## config.mk

```make
export PLATFORM = asap7
export DESIGN_NAME = uart_axis_scheduler
export DESIGN_NICKNAME = d
export VERILOG_FILES = /design/src/rtl/uart_sched_pkg.sv /design/src/rtl/dec_digit_extractor.sv /design/src/rtl/uart_axis_scheduler.sv
export SDC_FILE = /design/constraint.sdc
export NUM_CORES = 1
export LEC_CHECK = 0
export ABC_AREA = 1
export BUFFER_PORTS_ARGS = -buffer_cell BUFx3_ASAP7_75t_R
export CORE_UTILIZATION = 40
export CORNER = BC
export DETAILED_ROUTE_END_ITERATION = 8
export GPL_ROUTABILITY_DRIVEN = 0
export SKIP_CTS_REPAIR_TIMING = 1
export SYNTH_ARGS = -nofsm -noshare
export SYNTH_HDL_FRONTEND = slang
export SYNTH_SLANG_ARGS = --single-unit
```

## constraint.sdc

```tcl
# times in ps, capacitances in fF
create_clock -name clk -period 590 [get_ports clk]
set_input_delay 118 -clock clk [delete_from_list [all_inputs] [get_ports clk]]
set_output_delay 118 -clock clk [all_outputs]
set_load 5 [all_outputs]
```

## src/rtl/uart_sched_pkg.sv

```systemverilog
// Shared types and constants for the UART axis frame scheduler: FSM states,
// ASCII codes of the frame characters and the decimal weight table.
package uart_sched_pkg;

  typedef enum logic [3:0] {
    ST_IDLE,
    ST_SNAP,
    ST_TAG,
    ST_SIGN,
    ST_CONV,
    ST_DIGIT,
    ST_SEP,
    ST_CR,
    ST_LF,
    ST_DONE
  } state_e;

  localparam logic [7:0] ASCII_X     = 8'h58;
  localparam logic [7:0] ASCII_Y     = 8'h59;
  localparam logic [7:0] ASCII_Z     = 8'h5A;
  localparam logic [7:0] ASCII_PLUS  = 8'h2B;
  localparam logic [7:0] ASCII_MINUS = 8'h2D;
  localparam logic [7:0] ASCII_SPACE = 8'h20;
  localparam logic [7:0] ASCII_ZERO  = 8'h30;
  localparam logic [7:0] ASCII_CR    = 8'h0D;
  localparam logic [7:0] ASCII_LF    = 8'h0A;

  localparam int FRAME_LEN  = 25;
  localparam int NUM_DIGITS = 5;

  // Entry k is the weight of digit k, most significant digit first.
  localparam logic [4:0][14:0] POW10 = {15'd1, 15'd10, 15'd100, 15'd1000, 15'd10000};

  function automatic logic [14:0] pow10(input logic [2:0] k);
    case (k)
      3'd0:    return POW10[0];
      3'd1:    return POW10[1];
      3'd2:    return POW10[2];
      3'd3:    return POW10[3];
      default: return POW10[4];
    endcase
  endfunction

endpackage

```

## src/rtl/dec_digit_extractor.sv

```systemverilog
// Extracts one decimal digit from a magnitude by repeated subtraction of the
// digit weight, one subtraction per cycle; done_o flags digit/remainder ready.
module dec_digit_extractor
  import uart_sched_pkg::*;
#(
  parameter int W = 15
) (
  input  logic         clk,
  input  logic         reset,
  input  logic         start_i,
  input  logic [W-1:0] mag_i,
  input  logic [2:0]   idx_i,
  output logic [3:0]   digit_o,
  output logic [W-1:0] rem_o,
  output logic         done_o
);

  logic [W-1:0] rem_q;
  logic [W-1:0] pow_s;
  logic [3:0]   digit_q;
  logic [2:0]   idx_q;
  logic         run_q;
  logic         ge_s;

  always_comb begin
    pow_s = W'(pow10(idx_q));
    ge_s  = (rem_q >= pow_s);
  end

  always_ff @(posedge clk) begin
    if (!reset) begin
      rem_q   <= {W{1'b0}};
      digit_q <= 4'd0;
      idx_q   <= 3'd0;
      run_q   <= 1'b0;
    end else if (start_i) begin
      rem_q   <= mag_i;
      digit_q <= 4'd0;
      idx_q   <= idx_i;
      run_q   <= 1'b1;
    end else if (run_q && ge_s) begin
      rem_q   <= rem_q - pow_s;
      digit_q <= digit_q + 4'd1;
    end else begin
      run_q   <= 1'b0;
    end
  end

  assign digit_o = digit_q;
  assign rem_o   = rem_q;
  assign done_o  = run_q & ~ge_s;

endmodule

```

## src/rtl/uart_axis_scheduler.sv

```systemverilog
// Periodically snapshots X/Y/Z and streams "X+ddddd Y+ddddd Z+ddddd\r\n" over valid/ready.
// Define UART_SCHED_OVERRUN_CNT_EN to add the saturating dropped-tick counter output overrun_cnt.
module uart_axis_scheduler
  import uart_sched_pkg::*;
#(
  parameter int PERIOD_CYCLES = 64000000,
  parameter int VALUE_W       = 15
) (
  input  logic               clk,
  input  logic               reset,
  input  logic [VALUE_W-1:0] value_X,
  input  logic [VALUE_W-1:0] value_Y,
  input  logic [VALUE_W-1:0] value_Z,
  output logic [7:0]         tx_data,
  output logic               tx_valid,
  input  logic               tx_ready,
  output logic               busy,
  output logic               frame_done
`ifdef UART_SCHED_OVERRUN_CNT_EN
  ,
  output logic [7:0]         overrun_cnt
`endif
);

  localparam int CNT_W = (PERIOD_CYCLES > 1) ? $clog2(PERIOD_CYCLES) : 1;

  logic [CNT_W-1:0]   cnt_q;
  logic [CNT_W-1:0]   cnt_d;
  logic               tick_s;
  state_e             state_q;
  logic [VALUE_W-1:0] snap_x_q;
  logic [VALUE_W-1:0] snap_y_q;
  logic [VALUE_W-1:0] snap_z_q;
  logic [VALUE_W-1:0] rem_q;
  logic [VALUE_W-1:0] cur_val_s;
  logic [VALUE_W-1:0] cur_mag_s;
  logic [VALUE_W-1:0] ext_rem_s;
  logic [3:0]         ext_digit_s;
  logic               ext_done_s;
  logic [1:0]         axis_q;
  logic [2:0]         dig_q;
  logic               start_q;
  logic [7:0]         tx_data_q;
  logic               tx_valid_q;
  logic               busy_q;
  logic               frame_done_q;
  logic               xfer_s;

  always_comb begin
    tick_s = (cnt_q == CNT_W'(PERIOD_CYCLES - 1));
    if (tick_s) begin
      cnt_d = {CNT_W{1'b0}};
    end else begin
      cnt_d = cnt_q + CNT_W'(1);
    end
  end

  always_ff @(posedge clk) begin
    if (!reset) begin
      cnt_q <= {CNT_W{1'b0}};
    end else begin
      cnt_q <= cnt_d;
    end
  end

  // Current axis sample and its magnitude; the most negative value maps onto itself.
  always_comb begin
    case (axis_q)
      2'd0:    cur_val_s = snap_x_q;
      2'd1:    cur_val_s = snap_y_q;
      default: cur_val_s = snap_z_q;
    endcase
    if (cur_val_s[VALUE_W-1]) begin
      cur_mag_s = ~cur_val_s + VALUE_W'(1);
    end else begin
      cur_mag_s = cur_val_s;
    end
  end

  assign xfer_s = tx_valid_q & tx_ready;

  dec_digit_extractor #(
    .W(VALUE_W)
  ) u_digit (
    .clk    (clk),
    .reset  (reset),
    .start_i(start_q),
    .mag_i  (rem_q),
    .idx_i  (dig_q),
    .digit_o(ext_digit_s),
    .rem_o  (ext_rem_s),
    .done_o (ext_done_s)
  );

  always_ff @(posedge clk) begin
    if (!reset) begin
      state_q      <= ST_IDLE;
      snap_x_q     <= {VALUE_W{1'b0}};
      snap_y_q     <= {VALUE_W{1'b0}};
      snap_z_q     <= {VALUE_W{1'b0}};
      rem_q        <= {VALUE_W{1'b0}};
      axis_q       <= 2'd0;
      dig_q        <= 3'd0;
      start_q      <= 1'b0;
      tx_data_q    <= 8'h00;
      tx_valid_q   <= 1'b0;
      busy_q       <= 1'b0;
      frame_done_q <= 1'b0;
    end else begin
      start_q      <= 1'b0;
      frame_done_q <= 1'b0;
      case (state_q)
        // DONE behaves like IDLE so a tick landing right after a frame is not lost.
        ST_IDLE, ST_DONE: begin
          state_q <= ST_IDLE;
          if (tick_s) begin
            snap_x_q <= value_X;
            snap_y_q <= value_Y;
            snap_z_q <= value_Z;
            axis_q   <= 2'd0;
            busy_q   <= 1'b1;
            state_q  <= ST_SNAP;
          end
        end
        ST_SNAP: begin
          tx_data_q  <= ASCII_X;
          tx_valid_q <= 1'b1;
          state_q    <= ST_TAG;
        end
        ST_TAG: begin
          if (xfer_s) begin
            tx_data_q <= cur_val_s[VALUE_W-1] ? ASCII_MINUS : ASCII_PLUS;
            rem_q     <= cur_mag_s;
            state_q   <= ST_SIGN;
          end
        end
        ST_SIGN: begin
          if (xfer_s) begin
            tx_valid_q <= 1'b0;
            start_q    <= 1'b1;
            dig_q      <= 3'd0;
            state_q    <= ST_CONV;
          end
        end
        ST_CONV: begin
          if (ext_done_s) begin
            tx_data_q  <= ASCII_ZERO + {4'b0000, ext_digit_s};
            tx_valid_q <= 1'b1;
            rem_q      <= ext_rem_s;
            state_q    <= ST_DIGIT;
          end
        end
        ST_DIGIT: begin
          if (xfer_s) begin
            if (dig_q != 3'(NUM_DIGITS - 1)) begin
              dig_q      <= dig_q + 3'd1;
              tx_valid_q <= 1'b0;
              start_q    <= 1'b1;
              state_q    <= ST_CONV;
            end else if (axis_q != 2'd2) begin
              tx_data_q <= ASCII_SPACE;
              state_q   <= ST_SEP;
            end else begin
              tx_data_q <= ASCII_CR;
              state_q   <= ST_CR;
            end
          end
        end
        ST_SEP: begin
          if (xfer_s) begin
            tx_data_q <= (axis_q == 2'd0) ? ASCII_Y : ASCII_Z;
            axis_q    <= axis_q + 2'd1;
            state_q   <= ST_TAG;
          end
        end
        ST_CR: begin
          if (xfer_s) begin
            tx_data_q <= ASCII_LF;
            state_q   <= ST_LF;
          end
        end
        ST_LF: begin
          if (xfer_s) begin
            tx_data_q    <= 8'h00;
            tx_valid_q   <= 1'b0;
            busy_q       <= 1'b0;
            frame_done_q <= 1'b1;
            state_q      <= ST_DONE;
          end
        end
        default: begin
          tx_valid_q <= 1'b0;
          busy_q     <= 1'b0;
          state_q    <= ST_IDLE;
        end
      endcase
    end
  end

`ifdef UART_SCHED_OVERRUN_CNT_EN
  logic [7:0] overrun_q;

  always_ff @(posedge clk) begin
    if (!reset) begin
      overrun_q <= 8'd0;
    end else if (tick_s && busy_q && (overrun_q != 8'hFF)) begin
      overrun_q <= overrun_q + 8'd1;
    end
  end

  assign overrun_cnt = overrun_q;
`endif

  assign tx_data    = tx_data_q;
  assign tx_valid   = tx_valid_q;
  assign busy       = busy_q;
  assign frame_done = frame_done_q;

endmodule

```

; Word level (Yosys, flattened, before mapping)
; Index checks and enable logic that the tools add are counted.
[totals]
word_cells = 134
reg_bits = 130
input_bits = 48
ram_bits = 0
memories = 0
latchBits = 0
out_inout_bits = 11
rom_bits = 0
[op_classes]
n_bitwise = 7
div_mod_pow = 0
n_lt_le_gt_ge = 1
n_addsub = 7
n_mul = 0
reduce_logical = 24
eq_ne = 28
n_shift = 0
mux = 50
[ops]
columns = cell, count
row1 = 15-bit 2-to-1 mux, 5
row2 = 15-bit one-hot mux with 2 select lines, 2
row3 = 8-bit 2-to-1 mux, 7
row4 = 14-bit one-hot mux with 4 select lines, 1
row5 = 8-bit one-hot mux with 7 select lines, 1
row6 = 4-bit one-hot mux with 9 select lines, 1
row7 = 4-bit 2-to-1 mux, 7
row8 = "26-bit by 1-bit adder with 26-bit output, second input constant", 1
row9 = "26-bit == test, second input constant", 1
row10 = "2-bit != test, second input constant", 12
row11 = "4-bit by 3-bit == test with 1-bit output, second input constant", 4
row12 = "15-bit by 1-bit adder with 15-bit output, second input constant", 1
row13 = 15-bit by 14-bit >= comparator with 1-bit output, 1
row14 = 15-bit inverter, 1
row15 = 15-bit by 14-bit subtractor with 15-bit output, 1
row16 = 1-bit 2-to-1 mux, 12
row17 = 3-bit 2-to-1 mux, 4
row18 = 3-bit AND reduction, 3
row19 = "4-bit by 2-bit == test with 1-bit output, second input constant", 2
row20 = "4-bit == test, second input constant", 2
row21 = 2-bit 2-to-1 mux, 4
row22 = 8-bit AND reduction, 1
row23 = 2-bit nonzero test, 4
row24 = 2-bit OR reduction, 4
row25 = other kinds (29), 35

; Logic depth before layout (Yosys ltp)
; Gate-level depths: netlist of run 1.
[depth]
depth_word = 7
depth_mapped = 16
ltp_nobuf = 15

; Cells and area by module
; From an unflattened synthesis of run 1, not the netlist that was laid out.
[hier_totals]
hier_cells = 1013
hier_area_um2 = 122.691
[by_module_without_submodules]
columns = module, area_per_inst_um2, n_inst, cells_each, seq_area_each_um2
row1 = uart_axis_scheduler, 85.672, 1, 684, 30.910
row2 = dec_digit_extractor, 37.019, 1, 329, 6.707

; Worst setup path before layout of run 1
; OpenSTA, ideal clock, no wires.
[synth_timing]
kind = input to register
start = input port tx_ready
end = register tx_data_q[0], in the netlist tx_data[0]
setup_slack_ps = 287.5
setup_ps = 11.6
path_buffers = 1
required_time_ps = 578.4
stages = 10
arrival_time_ps = 290.8
cell_sequence = INVx1 -> NOR2x1 -> INVx1 -> OA211x2 -> NOR2x1 -> OA21x2 -> BUFx2 -> INVx1 -> OAI21x1 -> AOI21x1
[synth_via]
elab_chain_cells = 3
elab_cells_between_ends = 7
cone_classes = eq/ne (5) / bitwise (1) / reduce/logical (1)
[synth_rtl]
columns = element, line_no
row1 = "start, declared", uart_axis_scheduler.sv:16  ; input logic tx_ready,
row2 = 1-bit AND *, uart_axis_scheduler.sv:80  ; assign xfer_s = tx_valid_q & tx_ready;
row3 = 2-bit != test (no line), --
row4 = 8-bit AND reduction (no line) *, --
row5 = "end signal, assigned", uart_axis_scheduler.sv:132  ; tx_data_q <= cur_val_s[VALUE_W-1] ? ASCII_MINUS : ASCII_PLUS;
row6 = "end signal, assigned", uart_axis_scheduler.sv:147  ; tx_data_q <= ASCII_ZERO + {4'b0000, ext_digit_s};
row7 = "end signal, assigned", uart_axis_scheduler.sv:171  ; tx_data_q <= (axis_q == 2'd0) ? ASCII_Y : ASCII_Z;
row8 = "end, declared", uart_axis_scheduler.sv:43  ; logic [7:0] tx_data_q;
; Mark *: on every way between the ends. The rest lies on a longest branch, timed or not.
; A chain may end at the register's enable or synchronous reset.

; Worst setup path after layout of run 1
[layout_timing]
start = register axis_q[1]
end = register rem_q[2]
[layout_via]
elab_chain_cells = 7
elab_cells_between_ends = 8
cone_classes = add/sub (1) / eq/ne (1) / mux (4) / bitwise (1) / reduce/logical (1)
[layout_rtl]
columns = element, line_no
row1 = "start, declared", uart_axis_scheduler.sv:40  ; logic [1:0] axis_q;
row2 = "start signal, assigned", uart_axis_scheduler.sv:172  ; axis_q <= axis_q + 2'd1;
row3 = 2-bit by 1-bit == test with 1-bit output or 2-bit logical NOT (tied branches), uart_axis_scheduler.sv:68  ; case (axis_q)
row4 = 15-bit one-hot mux with 2 select lines *, uart_axis_scheduler.sv:68
row5 = 15-bit inverter, uart_axis_scheduler.sv:74  ; cur_mag_s = ~cur_val_s + VALUE_W'(1);
row6 = 15-bit by 1-bit adder with 15-bit output, uart_axis_scheduler.sv:74
row7 = 15-bit 2-to-1 mux *, uart_axis_scheduler.sv:73  ; if (cur_val_s[VALUE_W-1]) begin
row8 = 15-bit 2-to-1 mux *, uart_axis_scheduler.sv:131  ; if (xfer_s) begin
row9 = 15-bit one-hot mux with 2 select lines *, uart_axis_scheduler.sv:112  ; case (state_q)
row10 = "end signal, assigned", uart_axis_scheduler.sv:101  ; rem_q <= {VALUE_W{1'b0}};
row11 = "end signal, assigned", uart_axis_scheduler.sv:133  ; rem_q <= cur_mag_s;
row12 = "end signal, assigned", uart_axis_scheduler.sv:149  ; rem_q <= ext_rem_s;
row13 = "end, declared", uart_axis_scheduler.sv:34  ; logic [VALUE_W-1:0] rem_q;
; Mark *: on every way between the ends. The rest lies on a longest branch, timed or not. The select of a mux whose other input is x is not followed.

==> reports/qor.csv, run 1 <==
metric,value,unit
status,finished clean,
die-area,371,um^2
vias_per_cell,6.77,
fin_setup_tns,0,ps
maxSlewViolCount,0,
crit_cells,9,
finalNetCount,1070,
cp_cell_sequence,NAND2x1 > OA21x2 > AND2x2 > INVx1 > AND2x2 > AO21x1 > OA22x2 > OAI21x1 > NOR2x1,
register_area,37.6,um^2
drive_gt1_frac,0.265,
synth_ff_type,DFFHQNx1,
rsz0062_at_grt,no,
cp_max_fo,19,
fp.dieH,19.3,um
synth_area,119,um^2
cts_tree,done,
vias,7852,
cp_slowest_cell,DFFHQNx1,
skew,6.20,ps
num_rows,63,
route.m4.wl,147,um
crit_family,simple AND/OR/NAND/NOR gates,
grt_pass1_vias,7408,
tightestPinTransition,205,ps
gr-usage-all-layers,0.0764,
fin_crit_sh,0.640,
grt_max_degree,59,
postSynthCellCount,985,
post-place-ws,215,ps
ys_seq_area_frac,0.316,
start_util,0.408,
rr_worst_depth,9,
cts_buffers,17,
cts.path.max_buffers,2,
multi_input_area,71.2,um^2
h-tree-depth,4,
grt_util_m3,0.144,
grt_pass1_wl,3650,um
fin_ws,212,ps
max-slew-margin-rel,0.359,
post_drt_wl_per_cell,1.90,um
fillers,1532,
gr-usage-m2,0.188,
coreArea,292,um^2
cp.arrival,436,ps
ys_types,39,
timing.rr.end,rem_q[2],
synth_fp_nets,1035,
endpoint_kind,flip-flop,
required,648,ps
drtIter0Drc,113,
fp.dieW,19.3,um
dr.pass1.iters,3,
gr-max-usage-layer,M2,
ir_worst_vdd,2.64,mV
synthArstFlopShare,0,
crit_top_cell,AND2x2,
max_stage_delay,88,ps
drt-m2-wl,989,um
wirelength,2200,um
p_leak,89.7,nW
r2r_slack,212,ps
start_kind,flip-flop,
cp_num_buf_inv,1,
p_per_area,6030,mW/mm^2
wl_m3,1030,um
io_buffers,57,
syn_area_per_cell,0.121,um^2
fin_crit,378,ps
dp_cells,1127,
ys_warn_count,1,
whs,37.1,ps
clockRootBuffer,BUFx4,
yosys_register_bits,129,
clk_pin_slew_worst_paths,12,ps
path_class,reg -> reg,
grtUsagem4,0.0248,
max_freq,2.65,GHz
clock_sinks,129,
r2r-start,axis_q[1],
cp-endpoint,rem_q[2],
instances_no_fill,1159,
cap_violations,0,
num_antenna_cells,0,
io-pin-count,59,
setup_viol,0,
synthToLayoutAreaGrowth,9.77,%
clk_latency,65,ps
crit_start,axis_q[1],
drcViolationCount,0,
worstHoldPathType,reg -> reg,
drt.antenna.violating_nets,0,
hold_viol_final,0,
fin_util,0.447,
dp_hpwl,1700,um
overflow,0,
## metrics by stage
stage,total power [mW],instance area (um^2)
global placement,0.365,124
floorplan,0.355,119
detailed placement,0.366,124
finish,0.788,131
global route,0.805,131
CTS,0.793,131
## logic make-up after synthesis
kind of cell | after synthesis | synth area share
flops | 129 | 0.316
buf+inv | 184 | 0.0855
fa+ha+maj | 5 | 0.00674
compound gates | 310 | 0.291
simple gates | 328 | 0.263
xor+xnor | 28 | 0.0377
other cells | 1 | 0.000367
## power breakdown
part	total [mW]	internal [mW]	switching [mW]
Combinational	0.0240	0.0112	0.0127
Sequential	0.331	0.331	0.000473
Clock	0.433	0.274	0.160
## flip-flops by register name, indices dropped and copies added, names as in the netlist, 4 cells and up
name / flops
tx_data: 7
u_digit.digit_o: 4
snap_z_q: 15
u_digit.rem_o: 15
snap_x_q: 15
cnt_q: 26
snap_y_q: 15
state_q: 4
rem_q: 15
## worst min-delay path by stage
stage                         start         to  slack (ps)  cells past startpoint
final                     cnt_q[11]  cnt_q[11]          37                      1
after global routing      cnt_q[11]  cnt_q[11]          38                      1
after CTS                 cnt_q[11]  cnt_q[11]          37                      1
after detailed placement  cnt_q[11]  cnt_q[11]          37                      1
after global placement    cnt_q[11]  cnt_q[11]          37                      1
after floorplan           cnt_q[11]  cnt_q[11]          36                      1
## cells in the mapped netlist (all sizes together) (6+ instances only)
master | count | area [um^2]
AO21 | 41 | 3.59
AND3 | 59 | 5.16
XOR2 | 27 | 4.33
OR2 | 14 | 1.22
NOR2 | 86 | 7.70
NAND3 | 21 | 3.37
NAND2 | 92 | 8.57
BUF | 44 | 3.92
INV | 140 | 6.25
AOI22 | 6 | 0.875
OAI21 | 46 | 5.37
DFFHQN | 129 | 37.6
AND2 | 41 | 3.59
OA21 | 72 | 7.35
AOI21 | 129 | 15.0
## routing by layer
layer  part of all wire  vias up
M6                    0        0
M7                    0        -
M5                0.018        0
M3                 0.47      268
M2                 0.45     4246
M4                0.067       42
M1                    -     3296
## layout make-up
type                            instances  share of cell area
Sequential cell                       129               0.288
Timing Repair Buffer                   60              0.0424
Inverter                              140              0.0481
Multi-Input combinational cell        671               0.545
Tap cell                              126              0.0281
Clock inverter                         10             0.00736
Tie cell                                1            0.000335
Clock buffer                           22              0.0410
## layout by cell type (no fill, tap or decap), types with 2 or more instances in the layout
cell type and count:
AO21x1 41, OAI22x1 5, AO221x1 3, DFFHQNx1 129, INVx2 2, BUFx3 58, INVx3 6, AND3x1 59
AND5x1 4, NOR2x1 83, OR2x2 14, NAND2x1 83, MAJx2 3, INVx1 134, NAND3x1 21, BUFx10 16
FAx1 2, AND2x2 41, NAND2x2 9, XOR2x2 27, OAI21x1 46, INVx6 2, NOR3x1 2, INVx5 5
AOI21x1 129, OR4x1 3, BUFx24 4, OA22x2 3, AOI22x1 6, OA21x2 72, AND4x1 5, OA211x2 2
NOR2x2 3
(Power assumes the default switching activity.)
==> run 2: changes to the inputs <==
==> constraint.sdc (replaced) <==
# times in ps, capacitances in fF
create_clock -name clk -period 384 [get_ports clk]
set_input_delay 76.8 -clock clk [delete_from_list [all_inputs] [get_ports clk]]
set_output_delay 76.8 -clock clk [all_outputs]
set_load 5 [all_outputs]
==> run 2 against run 1 <==
Effect of this change:
- global-route usage fell by 0.20 points
- worst setup slack worse by 150 ps
- clock skew is 1.2 ps lower
- critical path depth is 3 higher
- clock-buffer cell count is 1 lower
- sequential cell count is the same
- hold slack got worse by 10 ps
- non-clock buffer count increased by 7
- sequential power is 53% higher
- via count rose by 0.27%
- critical path type unchanged
==> reports/qor.csv, run 2 (same netlist as run 1, synthesis figures left out) <==
metric,value,unit,change
wirelength,2190,um,was 2200 um
rsz0062_at_grt,no,,unchanged
maxSlewViolCount,0,,unchanged
num_rows,63,,unchanged
drt.antenna.violating_nets,0,,unchanged
clk_latency,63,ps,was 65 ps
finalNetCount,1077,,"was 1,070"
vias_per_cell,6.75,,was 6.77
grt_max_degree,38,,was 59
hold_viol_final,0,,unchanged
fin_crit,322,ps,was 378 ps
ir_worst_vdd,3.60,mV,was 2.64 mV
drive_gt1_frac,0.270,,was 0.265
gr-usage-all-layers,0.0744,,was 0.0764
dr.pass1.iters,4,,was 3
dp_hpwl,1710,um,was 1700 um
cp.arrival,371,ps,was 436 ps
fin_crit_sh,0.838,,was 0.640
io-pin-count,59,,unchanged
num_antenna_cells,0,,unchanged
cap_violations,0,,unchanged
cts.path.max_buffers,2,,unchanged
fin_setup_tns,0,ps,unchanged
max-slew-margin-rel,0.570,,was 0.359
skew,5.01,ps,was 6.20 ps
cts_tree,done,,unchanged
path_class,reg -> reg,,unchanged
cp_max_fo,16,,was 19
clock_sinks,129,,unchanged
top_register,cnt_q,,unchanged
grt_pass1_vias,7267,,"was 7,408"
fp.dieW,19.3,um,unchanged
tightestPinTransition,138,ps,was 205 ps
required,433,ps,was 648 ps
setup_viol,0,,unchanged
start_kind,flip-flop,,unchanged
endpoint_kind,flip-flop,,unchanged
post-place-ws,64.3,ps,was 215 ps
post_drt_wl_per_cell,1.88,um,was 1.90 um
max_freq,3.11,GHz,was 2.65 GHz
fp.dieH,19.3,um,unchanged
grt_pass1_wl,3580,um,was 3650 um
most-common-layout-cells,"INVx1, AOI21x1, DFFHQNx1",,unchanged
largest_register_ffs,26,,unchanged
drtIter0Drc,117,,was 113
status,finished clean,,unchanged
worstHoldPathType,in -> reg,,was reg -> reg
clockRootBuffer,BUFx4,,unchanged
io_buffers,57,,unchanged
start_util,0.408,,unchanged
mostFrequentLayoutCell,INVx1,,unchanged
fin_ws,62.0,ps,was 212 ps
p_leak,90.6,nW,was 89.7 nW
h-tree-depth,4,,unchanged
die-area,371,um^2,unchanged
p_per_area,8970,mW/mm^2,was 6030 mW/mm^2
coreArea,292,um^2,unchanged
drcViolationCount,0,,unchanged
overflow,0,,unchanged
synthToLayoutAreaGrowth,10.8,%,was 9.77%
clk_pin_slew_worst_paths,15,ps,was 12 ps
vias,7873,,"was 7,852"
cts_buffers,17,,unchanged
-- run 2: changes by cell type in the layout (fill, tap and decap cells not counted), moves of 3 or more --
cell	previous run	this run
BUFx3	58	62
BUFx6f	1	5
CKINVDCx6p67	0	3
INVx5	5	0
INVx6	2	5
-- run 2: metrics by stage --
stage / instances / hold slack [ps] / power (mW) / cell area (um^2) / utilization
floorplan: 985 / 35.6 / 0.545 / 119 / -
global placement: 1134 / 36.7 / 0.562 / 125 / 0.428
detailed placement: 1134 / 36.7 / 0.561 / 125 / 0.428
CTS: 1166 / 25.0 / 1.19 / 132 / 0.451
global route: 1166 / 23.3 / 1.21 / 132 / 0.451
finish: 1166 / 26.7 / 1.18 / 132 / 0.451
-- run 2: layer usage --
layer  global-route usage  vias to the layer above  wire [um]
M1                      -                     3310          -
M5                 0.0167                        0         40
M2                  0.181                     4245        975
M4                 0.0178                       40        125
M6                      0                        0          0
M3                  0.146                      278       1050
M7                      0                        -          0
-- run 2: final timing paths --
check,cells after the start,end,slack [ps],startpoint
worst max-delay path,12,u_digit.rem_o[12],62,u_digit.idx_q[2]
worst min-delay path,2,snap_y_q[2],27,value_Y[2]
worst min register to register,1,cnt_q[11],37,cnt_q[11]
worst max register to register,12,u_digit.rem_o[12],62,u_digit.idx_q[2]
-- run 2: cell type report --
class | count | area [um^2]
well taps | 126 | 3.67
repair buffers | 67 | 6.15
clock inverters | 11 | 2.10
fillers | 1510 | 160
clock buffers | 21 | 4.80
multi-input cells | 671 | 71.2
flip-flops and latches | 129 | 37.6
inverters | 140 | 6.28
tie cells | 1 | 0.0437
-- run 2: power breakdown --
group,internal (mW),switching (mW),leakage (nW)
combinational,0.0166,0.0195,63.6
sequential,0.508,0.000732,21.3
clock,0.381,0.257,5.69
-- run 2: critical path, stage by stage, from the launching register on --
cell      delay (ps)
DFFHQNx1          64
NAND2x2           30
NOR2x2            20
XOR2x2            29
NAND2x2           14
NOR2x2            12
NAND2x2           13
INVx2              7
OAI21x1           10
NAND2x2           14
AOI21x1           59
AOI21x1           16
AOI21x1           11
==> run 3: changes to the inputs <==
==> constraint.sdc (replaced) <==
# times in ps, capacitances in fF
create_clock -name clk -period 328 [get_ports clk]
set_input_delay 65.6 -clock clk [delete_from_list [all_inputs] [get_ports clk]]
set_output_delay 65.6 -clock clk [all_outputs]
set_load 5 [all_outputs]
==> run 3 against run 2 <==
Effect of this change:
- highest routed layer unchanged
- power rose by 20%
- global-route usage barely moved
- register-to-register slack got worse by 43 ps
==> reports/qor.csv, run 3 (same netlist as run 1, synthesis figures left out) <==
metric,value,unit,change
status,finished clean,,unchanged
fp.dieH,19.3,um,unchanged
drive_gt1_frac,0.276,,was 0.270
cts.path.max_buffers,2,,unchanged
p_sw,0.324,mW,was 0.277 mW
fillers,1505,,"was 1,510"
top_register,cnt_q,,unchanged
maxSlewViolCount,0,,unchanged
fp.dieW,19.3,um,unchanged
p_comb_frac,0.031,,about the same
required,376,ps,was 433 ps
post_drt_wl_per_cell,1.87,um,was 1.88 um
finalNetCount,1085,,"was 1,077"
dp_cells,1142,,"was 1,134"
swShare,0.228,,was 0.234
drtIter0Drc,140,,was 117
start_kind,flip-flop,,unchanged
largest_register_ffs,26,,unchanged
cp_max_fo,11,,was 16
drcViolationCount,0,,unchanged
tightestPinTransition,160,ps,was 138 ps
fin_crit,309,ps,was 322 ps
ir_worst_vdd,3.75,mV,was 3.60 mV
grt_pass1_vias,7191,,"was 7,267"
clk_latency,67,ps,was 63 ps
hold_depth,2,,unchanged
clk_pin_slew_worst_paths,15,ps,about the same
num_antenna_cells,0,,unchanged
r2r_slack,19,ps,was 62 ps
io_buffers,57,,unchanged
most-common-layout-cells,"INVx1, AOI21x1, DFFHQNx1",,unchanged
p_leak,92.1,nW,was 90.6 nW
path_class,reg -> reg,,unchanged
io-pin-count,59,,unchanged
grt_pass1_wl,3550,um,was 3580 um
skew,10.4,ps,was 5.01 ps
die-area,371,um^2,unchanged
fin_setup_tns,0,ps,unchanged
rsz0062_at_grt,no,,unchanged
wirelength,2190,um,about the same
max_freq,3.24,GHz,was 3.11 GHz
num_rows,63,,unchanged
fin_ws,19.4,ps,was 62.0 ps
coreArea,292,um^2,unchanged
vias,7804,,"was 7,873"
max-slew-margin-rel,0.500,,was 0.570
p_int,1.10,mW,was 0.905 mW
dp_hpwl,1730,um,was 1710 um
power,1.42,mW,was 1.18 mW
h-tree-depth,4,,unchanged
rr_worst_depth,12,,unchanged
fin_crit_sh,0.941,,was 0.838
mostFrequentLayoutCell,INVx1,,unchanged
clockRootBuffer,BUFx4,,unchanged
post-place-ws,15.4,ps,was 64.3 ps
vias_per_cell,6.65,,was 6.75
dr.pass1.iters,4,,unchanged
synthToLayoutAreaGrowth,12.0,%,was 10.8%
hold_viol_final,0,,unchanged
cap_violations,0,,unchanged
worstHoldPathType,in -> reg,,unchanged
whs,10.9,ps,was 26.7 ps
endpoint_kind,flip-flop,,unchanged
p_per_area,10700,mW/mm^2,was 8970 mW/mm^2
cp.arrival,356,ps,was 371 ps
start_util,0.408,,unchanged
instances_no_fill,1174,,"was 1,166"
drt.antenna.violating_nets,0,,unchanged
cts_buffers,17,,unchanged
sequentialPowerShare,0.419,,was 0.430
setup_viol,0,,unchanged
p_clk_frac,0.550,,was 0.540
overflow,0,,unchanged
clock_sinks,129,,unchanged
gr-usage-all-layers,0.0745,,was 0.0744
cts_tree,done,,unchanged
grt_max_degree,46,,was 38
-- run 3: power groups by stage --
stage | Sequential (mW) | Combinational, mW | Clock (mW)
after global placement | 0.614 | 0.0445 | 0
after detailed placement | 0.615 | 0.0444 | 0
after global routing | 0.594 | 0.0462 | 0.811
final | 0.595 | 0.0442 | 0.782
after floorplan | 0.614 | 0.0241 | 0
after CTS | 0.595 | 0.0444 | 0.791
-- run 3: worst max-delay path: stages (launching register included) --
cell,delay [ps]
DFFHQNx1,62
NAND2x2,30
NOR2x2,19
XOR2x2,29
NAND2x2,14
NOR2x2,12
NAND2x2,13
INVx2,6
OAI21x1,9
NAND3x1,17
AOI21x1,55
NAND3x1,13
AOI21x1,11
-- run 3: layout make-up --
type	instances	area, um^2	share of cell area
Clock buffer	22	5.19	0.0389
Clock inverter	10	2.19	0.0164
Inverter	140	6.28	0.0472
Multi-Input combinational cell	671	71.2	0.534
Sequential cell	129	37.6	0.282
Tap cell	126	3.67	0.0276
Tie cell	1	0.0437	0.000328
Timing Repair Buffer	75	7.09	0.0532
-- run 3: worst paths after layout --
kind | start | end
min | value_Z[10] | snap_z_q[10]
min reg2reg | cnt_q[11] | cnt_q[11]
max | u_digit.idx_q[2] | tx_data[1]
max reg2reg | u_digit.idx_q[2] | tx_data[1]
-- run 3: layer usage --
layer	wire length (um)	track usage
M7	0	0
M2	976	0.180
M6	0	0
M4	116	0.0200
M5	42	0.0183
M3	1060	0.145
-- run 3: through the flow --
step / util / cell area [um^2]
finish: 0.456 / 133
global route: 0.456 / 133
CTS: 0.456 / 133
detailed placement: 0.431 / 126
global placement: 0.431 / 126
floorplan: - / 119
